[src/rtl/message_scroll_ctrl.sv]
// Scroll/refresh controller: shows a 4-char window of a 16-char hex message on a
// multiplexed 4-digit display. Define MANUAL_STEP_EN to scroll on step pulses instead of a timer.
module message_scroll_ctrl #(
  parameter int REFRESH_MAX = 4,
  parameter int TICK_MAX    = 50
) (
  input  logic        clk,
  input  logic        reset,
  input  logic [63:0] message,
  input  logic        hold,
`ifdef MANUAL_STEP_EN
  input  logic        step,
`endif
  output logic [3:0]  an,
  output logic [3:0]  digit,
  output logic [3:0]  pos
);

  // state   | meaning
  // BLANKd  | all anodes off for one cycle, load digit d's character
  // ONd     | anode d lit for REFRESH_MAX cycles
  // Encoding: bit0 = lit, bits[2:1] = 3 - d, so the sequence is a plain increment.
  typedef enum logic [2:0] {
    BLANK3 = 3'd0, ON3 = 3'd1,
    BLANK2 = 3'd2, ON2 = 3'd3,
    BLANK1 = 3'd4, ON1 = 3'd5,
    BLANK0 = 3'd6, ON0 = 3'd7
  } state_t;

  localparam int RW = (REFRESH_MAX > 1) ? $clog2(REFRESH_MAX) : 1;
  localparam logic [RW-1:0] R_LAST = RW'(REFRESH_MAX - 1);

  state_t        state;
  logic [RW-1:0] rcnt;
  logic [3:0]    frame_pos;
  logic [1:0]    d;

  assign d = ~state[2:1];

  function automatic logic [3:0] char_at(input logic [63:0] m, input logic [3:0] idx);
    return m[{idx, 2'b00} +: 4];
  endfunction

  always_ff @(posedge clk or posedge reset) begin
    if (reset) begin
      state     <= BLANK3;
      rcnt      <= '0;
      an        <= 4'b1111;
      digit     <= 4'h0;
      frame_pos <= 4'h0;
    end else if (!state[0]) begin
      an    <= 4'b1111;
      rcnt  <= '0;
      state <= state_t'(state + 3'd1);
      // The window is latched only at the start of a frame so a frame never mixes positions.
      if (d == 2'd3) begin
        frame_pos <= pos;
        digit     <= char_at(message, pos);
      end else begin
        digit <= char_at(message, frame_pos + {2'b00, ~d});
      end
    end else begin
      an <= ~(4'b0001 << d);
      if (rcnt == R_LAST) begin
        rcnt  <= '0;
        state <= state_t'(state + 3'd1);
      end else begin
        rcnt <= rcnt + RW'(1);
      end
    end
  end

`ifdef MANUAL_STEP_EN
  always_ff @(posedge clk or posedge reset) begin
    if (reset)
      pos <= 4'h0;
    else if (step && !hold)
      pos <= pos + 4'd1;
  end
`else
  localparam int TW = $clog2(TICK_MAX);
  localparam logic [TW-1:0] T_LAST = TW'(TICK_MAX - 1);

  logic [TW-1:0] tick_cnt;

  always_ff @(posedge clk or posedge reset) begin
    if (reset) begin
      tick_cnt <= '0;
      pos      <= 4'h0;
    end else if (!hold) begin
      if (tick_cnt == T_LAST) begin
        tick_cnt <= '0;
        pos      <= pos + 4'd1;
      end else begin
        tick_cnt <= tick_cnt + TW'(1);
      end
    end
  end
`endif

endmodule

[config.mk]
export PLATFORM = asap7
export DESIGN_NAME = message_scroll_ctrl
export DESIGN_NICKNAME = d
export VERILOG_FILES = /design/src/rtl/message_scroll_ctrl.sv
export SDC_FILE = /design/constraint.sdc
export NUM_CORES = 1
export LEC_CHECK = 0
export BUFFER_PORTS_ARGS = -buffer_cell BUFx2_ASAP7_75t_R
export CAP_MARGIN = 15
export CORE_UTILIZATION = 30
export CORNER = WC
export CTS_BUF_LIST = BUFx4_ASAP7_75t_R BUFx8_ASAP7_75t_R BUFx16f_ASAP7_75t_R
export CTS_CLUSTER_DIAMETER = 10
export CTS_CLUSTER_SIZE = 28
export DETAILED_ROUTE_END_ITERATION = 7
export GPL_ROUTABILITY_DRIVEN = 0
export PLACE_DENSITY_LB_ADDON = 0.12
export SETUP_SLACK_MARGIN = 50.0
export SLEW_MARGIN = 20
export SYNTH_ARGS = -nofsm -noshare
export SYNTH_HDL_FRONTEND = slang
export SYNTH_SLANG_ARGS = --single-unit
[constraint.sdc]
# times in ps, capacitances in fF
create_clock -name clk -period 720 [get_ports clk]
set_clock_uncertainty 15 [all_clocks]
set_input_delay 0 -clock clk [delete_from_list [all_inputs] [get_ports clk]]
set_output_delay 0 -clock clk [all_outputs]
set_load 1 [all_outputs]
==> results of run 1 <==
[logic make-up (layout without fill, tap and decap cells)]
logic type,count (synthesis),in the layout,share of synthesized area [%]
xor gates and xnor gates,13,13,5.40
buffers and inverters,60,140,9.90
other,1,27,0.113
DFF,27,27,26.3
and+or+nand+nor,158,158,36.4
AOI/OAI and AO/OA,68,68,21.3
adders and majority gates,1,1,0.525
[layout by cell type, fill, tap and decap left out, types with 2 or more instances in the layout]
cell          n
DFFASRHQNx1  27
OR2x2         3
OA222x2       4
BUFx6f        2
OR3x1         9
BUFx4         3
XOR2x2        4
NOR2x1        8
AOI21x1      12
BUFx2        91
AND2x2       15
INVx2         4
OR4x1        22
XNOR2x2       8
NAND2x1      57
BUFx4f        2
OA21x2       12
OAI22x1       8
OA211x2      16
AND3x1       43
OAI21x1       2
TIEHIx1      27
INVx1        35
AO33x2        8
AO21x1        6
[path summary, 6_finish.rpt]
check,from,endpoint,slack [ps]
worst max register to register,frame_pos[0],digit[1],107
worst max-delay path,frame_pos[0],digit[1],107
worst min register to register,frame_pos[2],frame_pos[2],89
worst min-delay path,hold,tick_cnt[0],11
max in group asynchronous,reset,digit[1],542
min in group asynchronous,reset,state[0],23
[metal layers]
layer  GRT usage, %  vias to the layer above  routed length [µm]
M1                -                     1330                   -
M2             18.3                     1882                 469
M3             13.0                      202                 479
M4             2.27                       41                  93
M5             1.68                        0                  41
M6                0                        0                   0
M7                0                        -                   0
[power groups by stage]
stage / registers, µW / clock network (µW) / logic, µW
floorplan: 50.0 / 0 / 123
global placement: 52.1 / 0 / 140
detailed placement: 52.3 / 0 / 141
CTS: 51.3 / 18.2 / 143
global route: 52.0 / 18.9 / 150
finish: 51.3 / 17.7 / 143
[through the flow]
stage	setup WS, ps	utilization [%]	total power [µW]	std cells	instance area, µm²
final	107	38.4	212	516	48.2
after global routing	80.9	38.4	221	516	48.2
after CTS	105	38.1	213	514	47.8
after detailed placement	112	37.2	194	501	46.8
after global placement	115	37.1	192	499	46.5
after floorplan	141	-	173	354	40.0
[tightest hold or removal path: stages]
cell and delay, ps:
BUFx2 19, BUFx2 23, BUFx2 26, BUFx2 30, XOR2x2 41
[final cells by class]
class                      instances  area [µm²]  share of cell area (%)
timing repair buffer              97        7.45                    15.5
tap                               82        2.39                    4.97
tie                               27        1.18                    2.45
sequential                        27        10.2                    21.3
clock buffer                       3       0.306                   0.636
inverter                          39        1.76                    3.66
multi-input combinational        240        24.7                    51.4
clock inverter                     1      0.0875                   0.182
[state kept, by name, indices dropped and copies added (netlist names)]
signal	count
tick_cnt	6
digit	4
pos	4
state	3
rcnt	2
an	4
frame_pos	4
[repair_timing]
action                                 4_1_cts  5_1_grt
hold buffers                                 9        0
endpoints found under the hold margin       31        0
setup buffers                                0        0
==> impl_metrics.env, run 1 <==
export IMPL_coreArea_um2=126
export IMPL_ant_nets=0
export IMPL_die_h_um=13.4
export IMPL_power_frac_seq_pct=24.2
export IMPL_combPwrFrac_pct=67.5
export IMPL_synthCells=328
export IMPL_setup_tns_ps=0
export IMPL_cp_depth=7
export IMPL_wire_per_inst_um=2.10
export IMPL_drc_errors=0
export IMPL_grt_pass1_vias=3152
export IMPL_wirelength_um=1080
export IMPL_clk_latency_ps=82
export IMPL_synthArstFlopShare_pct=100
export IMPL_rows=41
export IMPL_synth_most_common_cell="NAND2x1"
export IMPL_yosys_area_top_type="DFFASRHQNx1"
export IMPL_area_growth_syn_to_layout_pct=23.9
export IMPL_worstPathRequired_ps=760
export IMPL_num_antenna_cells=0
export IMPL_rr_worst_depth=7
export IMPL_synth_seq_area_share_pct=26.3
export IMPL_post_route_min_period_ps=613
export IMPL_yosysUniqueCellTypes=28
export IMPL_worst_pin_slew_ps=194
export IMPL_worst_path_max_fanout=18
export IMPL_grt_pass1_wl_um=1620
export IMPL_crit_family="simple AND/OR/NAND/NOR gates"
export IMPL_p_per_area_nw_per_um2=4410
export IMPL_critPathArrivalTime_ps=653
export IMPL_pwr_share_clk_pct=8.4
export IMPL_synth_commonest_cells="NAND2x1, AND3x1, INVx1, DFFASRHQNx1, OR4x1"
export IMPL_whs_ps=11.3
export IMPL_finalCritPeriodShare_pct=85.1
export IMPL_max_cap_violations=0
export IMPL_p_leak_uw=0.471
export IMPL_cts_sinks=27
export IMPL_crit_top_cell="OR4x1"
export IMPL_die_area_um2=179
export IMPL_io_pins=79
export IMPL_rsz0062_at_grt="false"
export IMPL_vias=3455
export IMPL_setup_viol=0
export IMPL_place_hpwl_um=842
export IMPL_drt_iter0_drc=111
export IMPL_synthTopCellsByArea="DFFASRHQNx1, NAND2x1, AND3x1"
export IMPL_nNetsFinal=503
export IMPL_clockRootBuffer="BUFx4"
export IMPL_worst_path_largest_cell_delay_ps=125
export IMPL_synth_area_um2=38.9
export IMPL_cts_inserted_buffers=3
export IMPL_path_class="reg -> reg"
export IMPL_ctsResizeCount=0
export IMPL_peakVddDrop_uv=1220
export IMPL_grt_max_degree=36
export IMPL_power_switching_uw=89.8
export IMPL_num_fill_cells=723
export IMPL_internal_power_uw=122
export IMPL_synthDominantCellAreaShare_pct=26.3
export IMPL_status="complete, no violations"
export IMPL_slowest_stage="DFFASRHQNx1"
export IMPL_grtUsageTotal_pct=7.16
export IMPL_slew_violations=0
export IMPL_syn_area_per_cell_um2=0.119
export IMPL_io_buffer_count=78
export IMPL_via_per_inst=6.70
export IMPL_hold_viol=0
export IMPL_drive_gt1_share_pct=40.3
export IMPL_ys_seq_elements=27
export IMPL_cts_buffer_depth=2
export IMPL_hold_path_class="in -> reg"
export IMPL_critPathCaptureType="flop"
export IMPL_htree_levels=1
export IMPL_dieWidth_um=13.4
export IMPL_startpoint_type="flop"
export IMPL_cts_clk_slew_worst_paths_ps=48
export IMPL_hold_path_depth=5
export IMPL_slew_headroom_pct=39.5
export IMPL_start_util_pct=31.0
export IMPL_synthFlopType="DFFASRHQNx1"
export IMPL_synth_warnings=1
export IMPL_drtPass1Iterations=3
export IMPL_fmax_mhz=1630
export IMPL_gr_total_overflow=0
export IMPL_cts_tree="built"
export IMPL_critPathBufInv=1
export IMPL_swShare_pct=42.3
export IMPL_path_cells="OR2x2 -> FAx1 -> INVx2 -> OR4x1 -> OAI22x1 -> OR4x1 -> OA222x2"
Note: power is estimated with default switching activity, not from simulation.
==> inputs of run 2 (changes only) <==
- GPL_TIMING_DRIVEN: unset -> 0
==> impl_metrics.env, run 2 (synthesis gave the netlist of run 1 again) <==
export IMPL_status="complete, no violations"
export IMPL_slew_violations=0
export IMPL_grt_pass1_wl_um=1730
export IMPL_drive_gt1_share_pct=41.8
export IMPL_cts_setup_buffers=0
export IMPL_setup_viol=0
export IMPL_worst_path_largest_cell_delay_ps=99
export IMPL_drtPass1Iterations=4
export IMPL_worst_path_max_fanout=10
export IMPL_worst_pin_slew_ps=115
export IMPL_gr_total_overflow=0
export IMPL_path_class="reg -> reg"
export IMPL_p_per_area_nw_per_um2=4520
export IMPL_cts_sinks=27
export IMPL_grt_max_degree=16
export IMPL_finalCritPeriodShare_pct=88.9
export IMPL_rrSetupSlack_ps=80
export IMPL_slew_headroom_pct=64.1
export IMPL_nNetsFinal=514
export IMPL_drt_iter0_drc=122
export IMPL_cts_inserted_buffers=3
export IMPL_io_pins=79
export IMPL_htree_levels=1
export IMPL_area_growth_syn_to_layout_pct=26.7
export IMPL_die_area_um2=179
export IMPL_wire_per_inst_um=2.14
export IMPL_num_antenna_cells=0
export IMPL_clk_latency_ps=78
export IMPL_die_h_um=13.4
export IMPL_rows=41
export IMPL_critPathCaptureType="flop"
export IMPL_cts_tree="built"
export IMPL_cts_buffer_depth=2
export IMPL_io_buffer_count=78
export IMPL_fmax_mhz=1560
export IMPL_max_cap_violations=0
export IMPL_regMostFlops="tick_cnt"
export IMPL_final_cell_mix="BUFx2, NAND2x1, AND3x1"
export IMPL_largest_register_ffs=6
export IMPL_ant_nets=0
export IMPL_vias=3611
export IMPL_grtUsageTotal_pct=7.66
export IMPL_via_per_inst=6.85
export IMPL_drc_errors=0
export IMPL_cts_clk_slew_worst_paths_ps=41
export IMPL_hold_viol=0
export IMPL_path_cells="BUFx6f -> OR2x2 -> FAx1 -> BUFx3 -> INVx2 -> BUFx2 -> AND3x1 -> OR4x1 -> AND3x1 -> OR4x1 -> OA222x2"
export IMPL_place_hpwl_um=888
export IMPL_worstPathRequired_ps=759
export IMPL_ctsResizeCount=0
export IMPL_rsz0062_at_grt="false"
export IMPL_dieWidth_um=13.4
export IMPL_fin_util_pct=39.2
export IMPL_critPathArrivalTime_ps=679
export IMPL_peakVddDrop_uv=1190
export IMPL_clockRootBuffer="BUFx4"
export IMPL_hold_path_class="in -> async"
export IMPL_coreArea_um2=126
export IMPL_setup_tns_ps=0
export IMPL_startpoint_type="flop"
export IMPL_critPathBufInv=4
export IMPL_post_route_min_period_ps=640
export IMPL_grt_pass1_vias=3350
export IMPL_crit_family="buffers and inverters"
export IMPL_wirelength_um=1130
export IMPL_start_util_pct=31.0
export IMPL_p_leak_uw=0.495
export IMPL_final_common_cell="BUFx2"
export IMPL_slowest_stage="DFFASRHQNx1"
export IMPL_ctsHoldBuffers=8
## run 2: changes by cell type in the layout (fill, tap and decap cells not counted)
cell    before  now
BUFx2       91   96
BUFx6f       2    7
BUFx3        1    3
BUFx10       1    0
BUFx4        3    4
INVx4        1    0
## run 2: report_power, final
group	leakage (µW)	internal, µW	switching, µW	total [µW]
Combinational	0.418	77.9	76.0	154
Clock	0.00660	7.85	10.2	18.1
Sequential	0.0697	43.1	6.71	49.9
## run 2: layout make-up
cell class,instances,area [µm²]
Tap cell,82,2.39
Buffer,21,2.10
Tie cell,27,1.18
Sequential cell,27,10.2
Inverter,39,1.76
Multi-Input combinational cell,240,24.7
Clock buffer,4,0.408
Timing Repair Buffer,87,6.42
Fill cell,698,76.3
## run 2: final timing paths
check | startpoint | end | cells past startpoint
max | state[1] | digit[1] | 11
min | reset | an[0] | 6
max reg2reg | state[1] | digit[1] | 11
min reg2reg | frame_pos[2] | frame_pos[2] | 2
max in group asynchronous | reset | frame_pos[3] | 6
min in group clk | hold | tick_cnt[0] | 5
## run 2: stage by stage
stage | cell area, µm² | hold WS (ps) | instances | total power, µW | setup WS [ps]
after floorplan | 40.0 | -1.44 | 354 | 173 | 141
after global placement | 48.1 | 34.0 | 514 | 204 | 84.9
after detailed placement | 48.2 | 19.3 | 515 | 204 | 82.7
after CTS | 49.2 | 6.58 | 527 | 223 | 78.4
after global routing | 49.2 | 11.3 | 527 | 232 | 60.9
final | 49.2 | 8.84 | 527 | 222 | 79.8
## run 2: metal layers
layer  routed length [µm]  vias to the layer above  global-route usage (%)
M7                      0                        -                       0
M6                      0                        0                       0
M5                     46                        0                    1.84
M2                    489                     1980                    19.6
M1                      -                     1353                       -
M3                    490                      237                    14.1
M4                     99                       41                    1.92
## run 2: worst reg2reg max path, stage by stage, from the launching register on
cell and delay, ps:
DFFASRHQNx1 99, BUFx6f 40, OR2x2 39, FAx1 77, BUFx3 52, INVx2 38
BUFx2 60, AND3x1 48, OR4x1 29, AND3x1 40, OR4x1 28, OA222x2 50
==> inputs of run 3 (changes only) <==
- CORE_UTILIZATION: 30 -> 55
==> impl_metrics.env, run 3 (synthesis gave the netlist of run 1 again) <==
export IMPL_setup_viol=0
export IMPL_grt_pass1_wl_um=1550
export IMPL_r2r_start="state[1]"
export IMPL_grt_pass1_vias=3335
export IMPL_setup_tns_ps=0
export IMPL_final_cell_mix="BUFx2, NAND2x1, AND3x1"
export IMPL_cts_sinks=27
export IMPL_rr_worst_depth=11
export IMPL_ant_nets=0
export IMPL_path_class="reg -> reg"
export IMPL_rrSetupSlack_ps=71
export IMPL_via_per_inst=7.02
export IMPL_grtUsageTotal_pct=10.9
export IMPL_regMostFlops="tick_cnt"
export IMPL_largest_register_ffs=6
export IMPL_io_pins=79
export IMPL_fmax_mhz=1540
export IMPL_clockRootBuffer="BUFx4"
export IMPL_rows=30
export IMPL_area_growth_syn_to_layout_pct=25.0
export IMPL_seqCellArea_um2=10.2
export IMPL_vias=3545
export IMPL_start_util_pct=57.3
export IMPL_dieWidth_um=10.4
export IMPL_cts_buffer_depth=2
export IMPL_num_antenna_cells=0
export IMPL_hold_viol=0
export IMPL_finalCritPeriodShare_pct=90.2
export IMPL_drc_errors=0
export IMPL_status="complete, no violations"
export IMPL_p_total_uw=221
export IMPL_die_h_um=10.4
export IMPL_clk_latency_ps=77
export IMPL_grt_max_degree=15
export IMPL_ctsHoldBuffers=8
export IMPL_drtPass1Iterations=4
export IMPL_gr_total_overflow=0
export IMPL_wirelength_um=972
export IMPL_cts_inserted_buffers=3
export IMPL_ctsResizeCount=0
export IMPL_final_common_cell="BUFx2"
export IMPL_worstPathRequired_ps=756
export IMPL_cts_setup_buffers=0
export IMPL_cts_tree="built"
export IMPL_grtUsagem2_pct=26.5
export IMPL_worst_path_largest_cell_delay_ps=98
export IMPL_worst_path_max_fanout=10
export IMPL_rr_endpoint="digit[1]"
export IMPL_critPathArrivalTime_ps=685
export IMPL_cts_clk_slew_worst_paths_ps=39
export IMPL_slew_violations=0
export IMPL_rsz0062_at_grt="false"
export IMPL_p_per_area_nw_per_um2=4540
export IMPL_place_hpwl_um=770
export IMPL_use_m4_pct=3.36
export IMPL_drt_iter0_drc=130
export IMPL_multi_input_area_um2=24.7
export IMPL_max_cap_violations=0
export IMPL_die_area_um2=108
export IMPL_post_route_min_period_ps=649
export IMPL_io_buffer_count=78
export IMPL_wire_per_inst_um=1.92
export IMPL_worst_pin_slew_ps=118
export IMPL_path_cells="BUFx6f -> OR2x2 -> FAx1 -> BUFx3 -> INVx2 -> BUFx2 -> AND3x1 -> OR4x1 -> AND3x1 -> OR4x1 -> OA222x2"
export IMPL_startpoint_type="flop"
export IMPL_coreArea_um2=67.8
export IMPL_globalRoutem3Util_pct=20.7
export IMPL_drive_gt1_share_pct=41.8
export IMPL_slew_headroom_pct=63.0
export IMPL_p_leak_uw=0.495
export IMPL_num_fill_cells=399
export IMPL_htree_levels=1
export IMPL_top_usage_layer="M2"
export IMPL_peakVddDrop_uv=1320
export IMPL_hold_path_class="in -> async"
export IMPL_slowest_stage="DFFASRHQNx1"
export IMPL_critPathCaptureType="flop"
export IMPL_nNetsFinal=514
[run 3: cell counts in the layout (fill, tap and decap cells not counted)]
Identical to the previous run, type by type.
[run 3: power by group]
| part | internal (µW) | total, µW | leakage [µW] | switching, µW |
|---|---|---|---|---|
| Combinational | 77.9 | 153 | 0.418 | 74.7 |
| Clock | 7.84 | 17.4 | 0.00660 | 9.54 |
| Sequential | 43.1 | 50.2 | 0.0697 | 7.02 |
[run 3: final cells by class]
| class | count | area share (%) |
|---|---|---|
| tap | 60 | 3.60 |
| timing repair buffer | 87 | 13.2 |
| clock buffer | 4 | 0.840 |
| tie | 27 | 2.43 |
| buffer | 21 | 4.32 |
| inverter | 39 | 3.63 |
| multi-input combinational | 240 | 50.9 |
| sequential | 27 | 21.1 |
[run 3: routing by layer]
metal / share of wire (%) / vias up / routed length, µm
M7: 0 / - / 0
M6: 0 / 0 / 0
M5: 4.1 / 0 / 40
M4: 15 / 45 / 142
M3: 45 / 331 / 441
M2: 36 / 1817 / 348
M1: - / 1352 / -
[run 3: worst max path at each step]
stage | startpoint | to | slack [ps]
2_1_floorplan | state[1] | digit[3] | 141
3_3_place_gp | state[1] | digit[0] | 92
3_5_place_dp | state[1] | digit[1] | 87
4_1_cts | state[1] | digit[1] | 84
5_1_grt | state[1] | digit[0] | 56
6_report | state[1] | digit[1] | 71
[run 3: worst max-delay path: cells and delay by family, from the launching register on]
family / cells / cell delay, ps
AOI/OAI and AO/OA: 1 / 52
adders and majority gates: 1 / 82
buffers and inverters: 4 / 189
DFF: 1 / 98
and+or+nand+nor: 5 / 183
[run 3: through the flow]
stage / cell area [µm²] / util [%] / instances / hold WS (ps) / setup slack, ps
6_report: 48.6 / 71.7 / 505 / 14.1 / 70.8
5_1_grt: 48.6 / 71.7 / 505 / 17.0 / 56.0
4_1_cts: 48.6 / 71.7 / 505 / 8.71 / 83.7
3_5_place_dp: 47.6 / 70.2 / 493 / 15.5 / 86.7
3_3_place_gp: 47.4 / 70.0 / 492 / 31.9 / 91.7
2_1_floorplan: 40.0 / - / 354 / -1.44 / 141
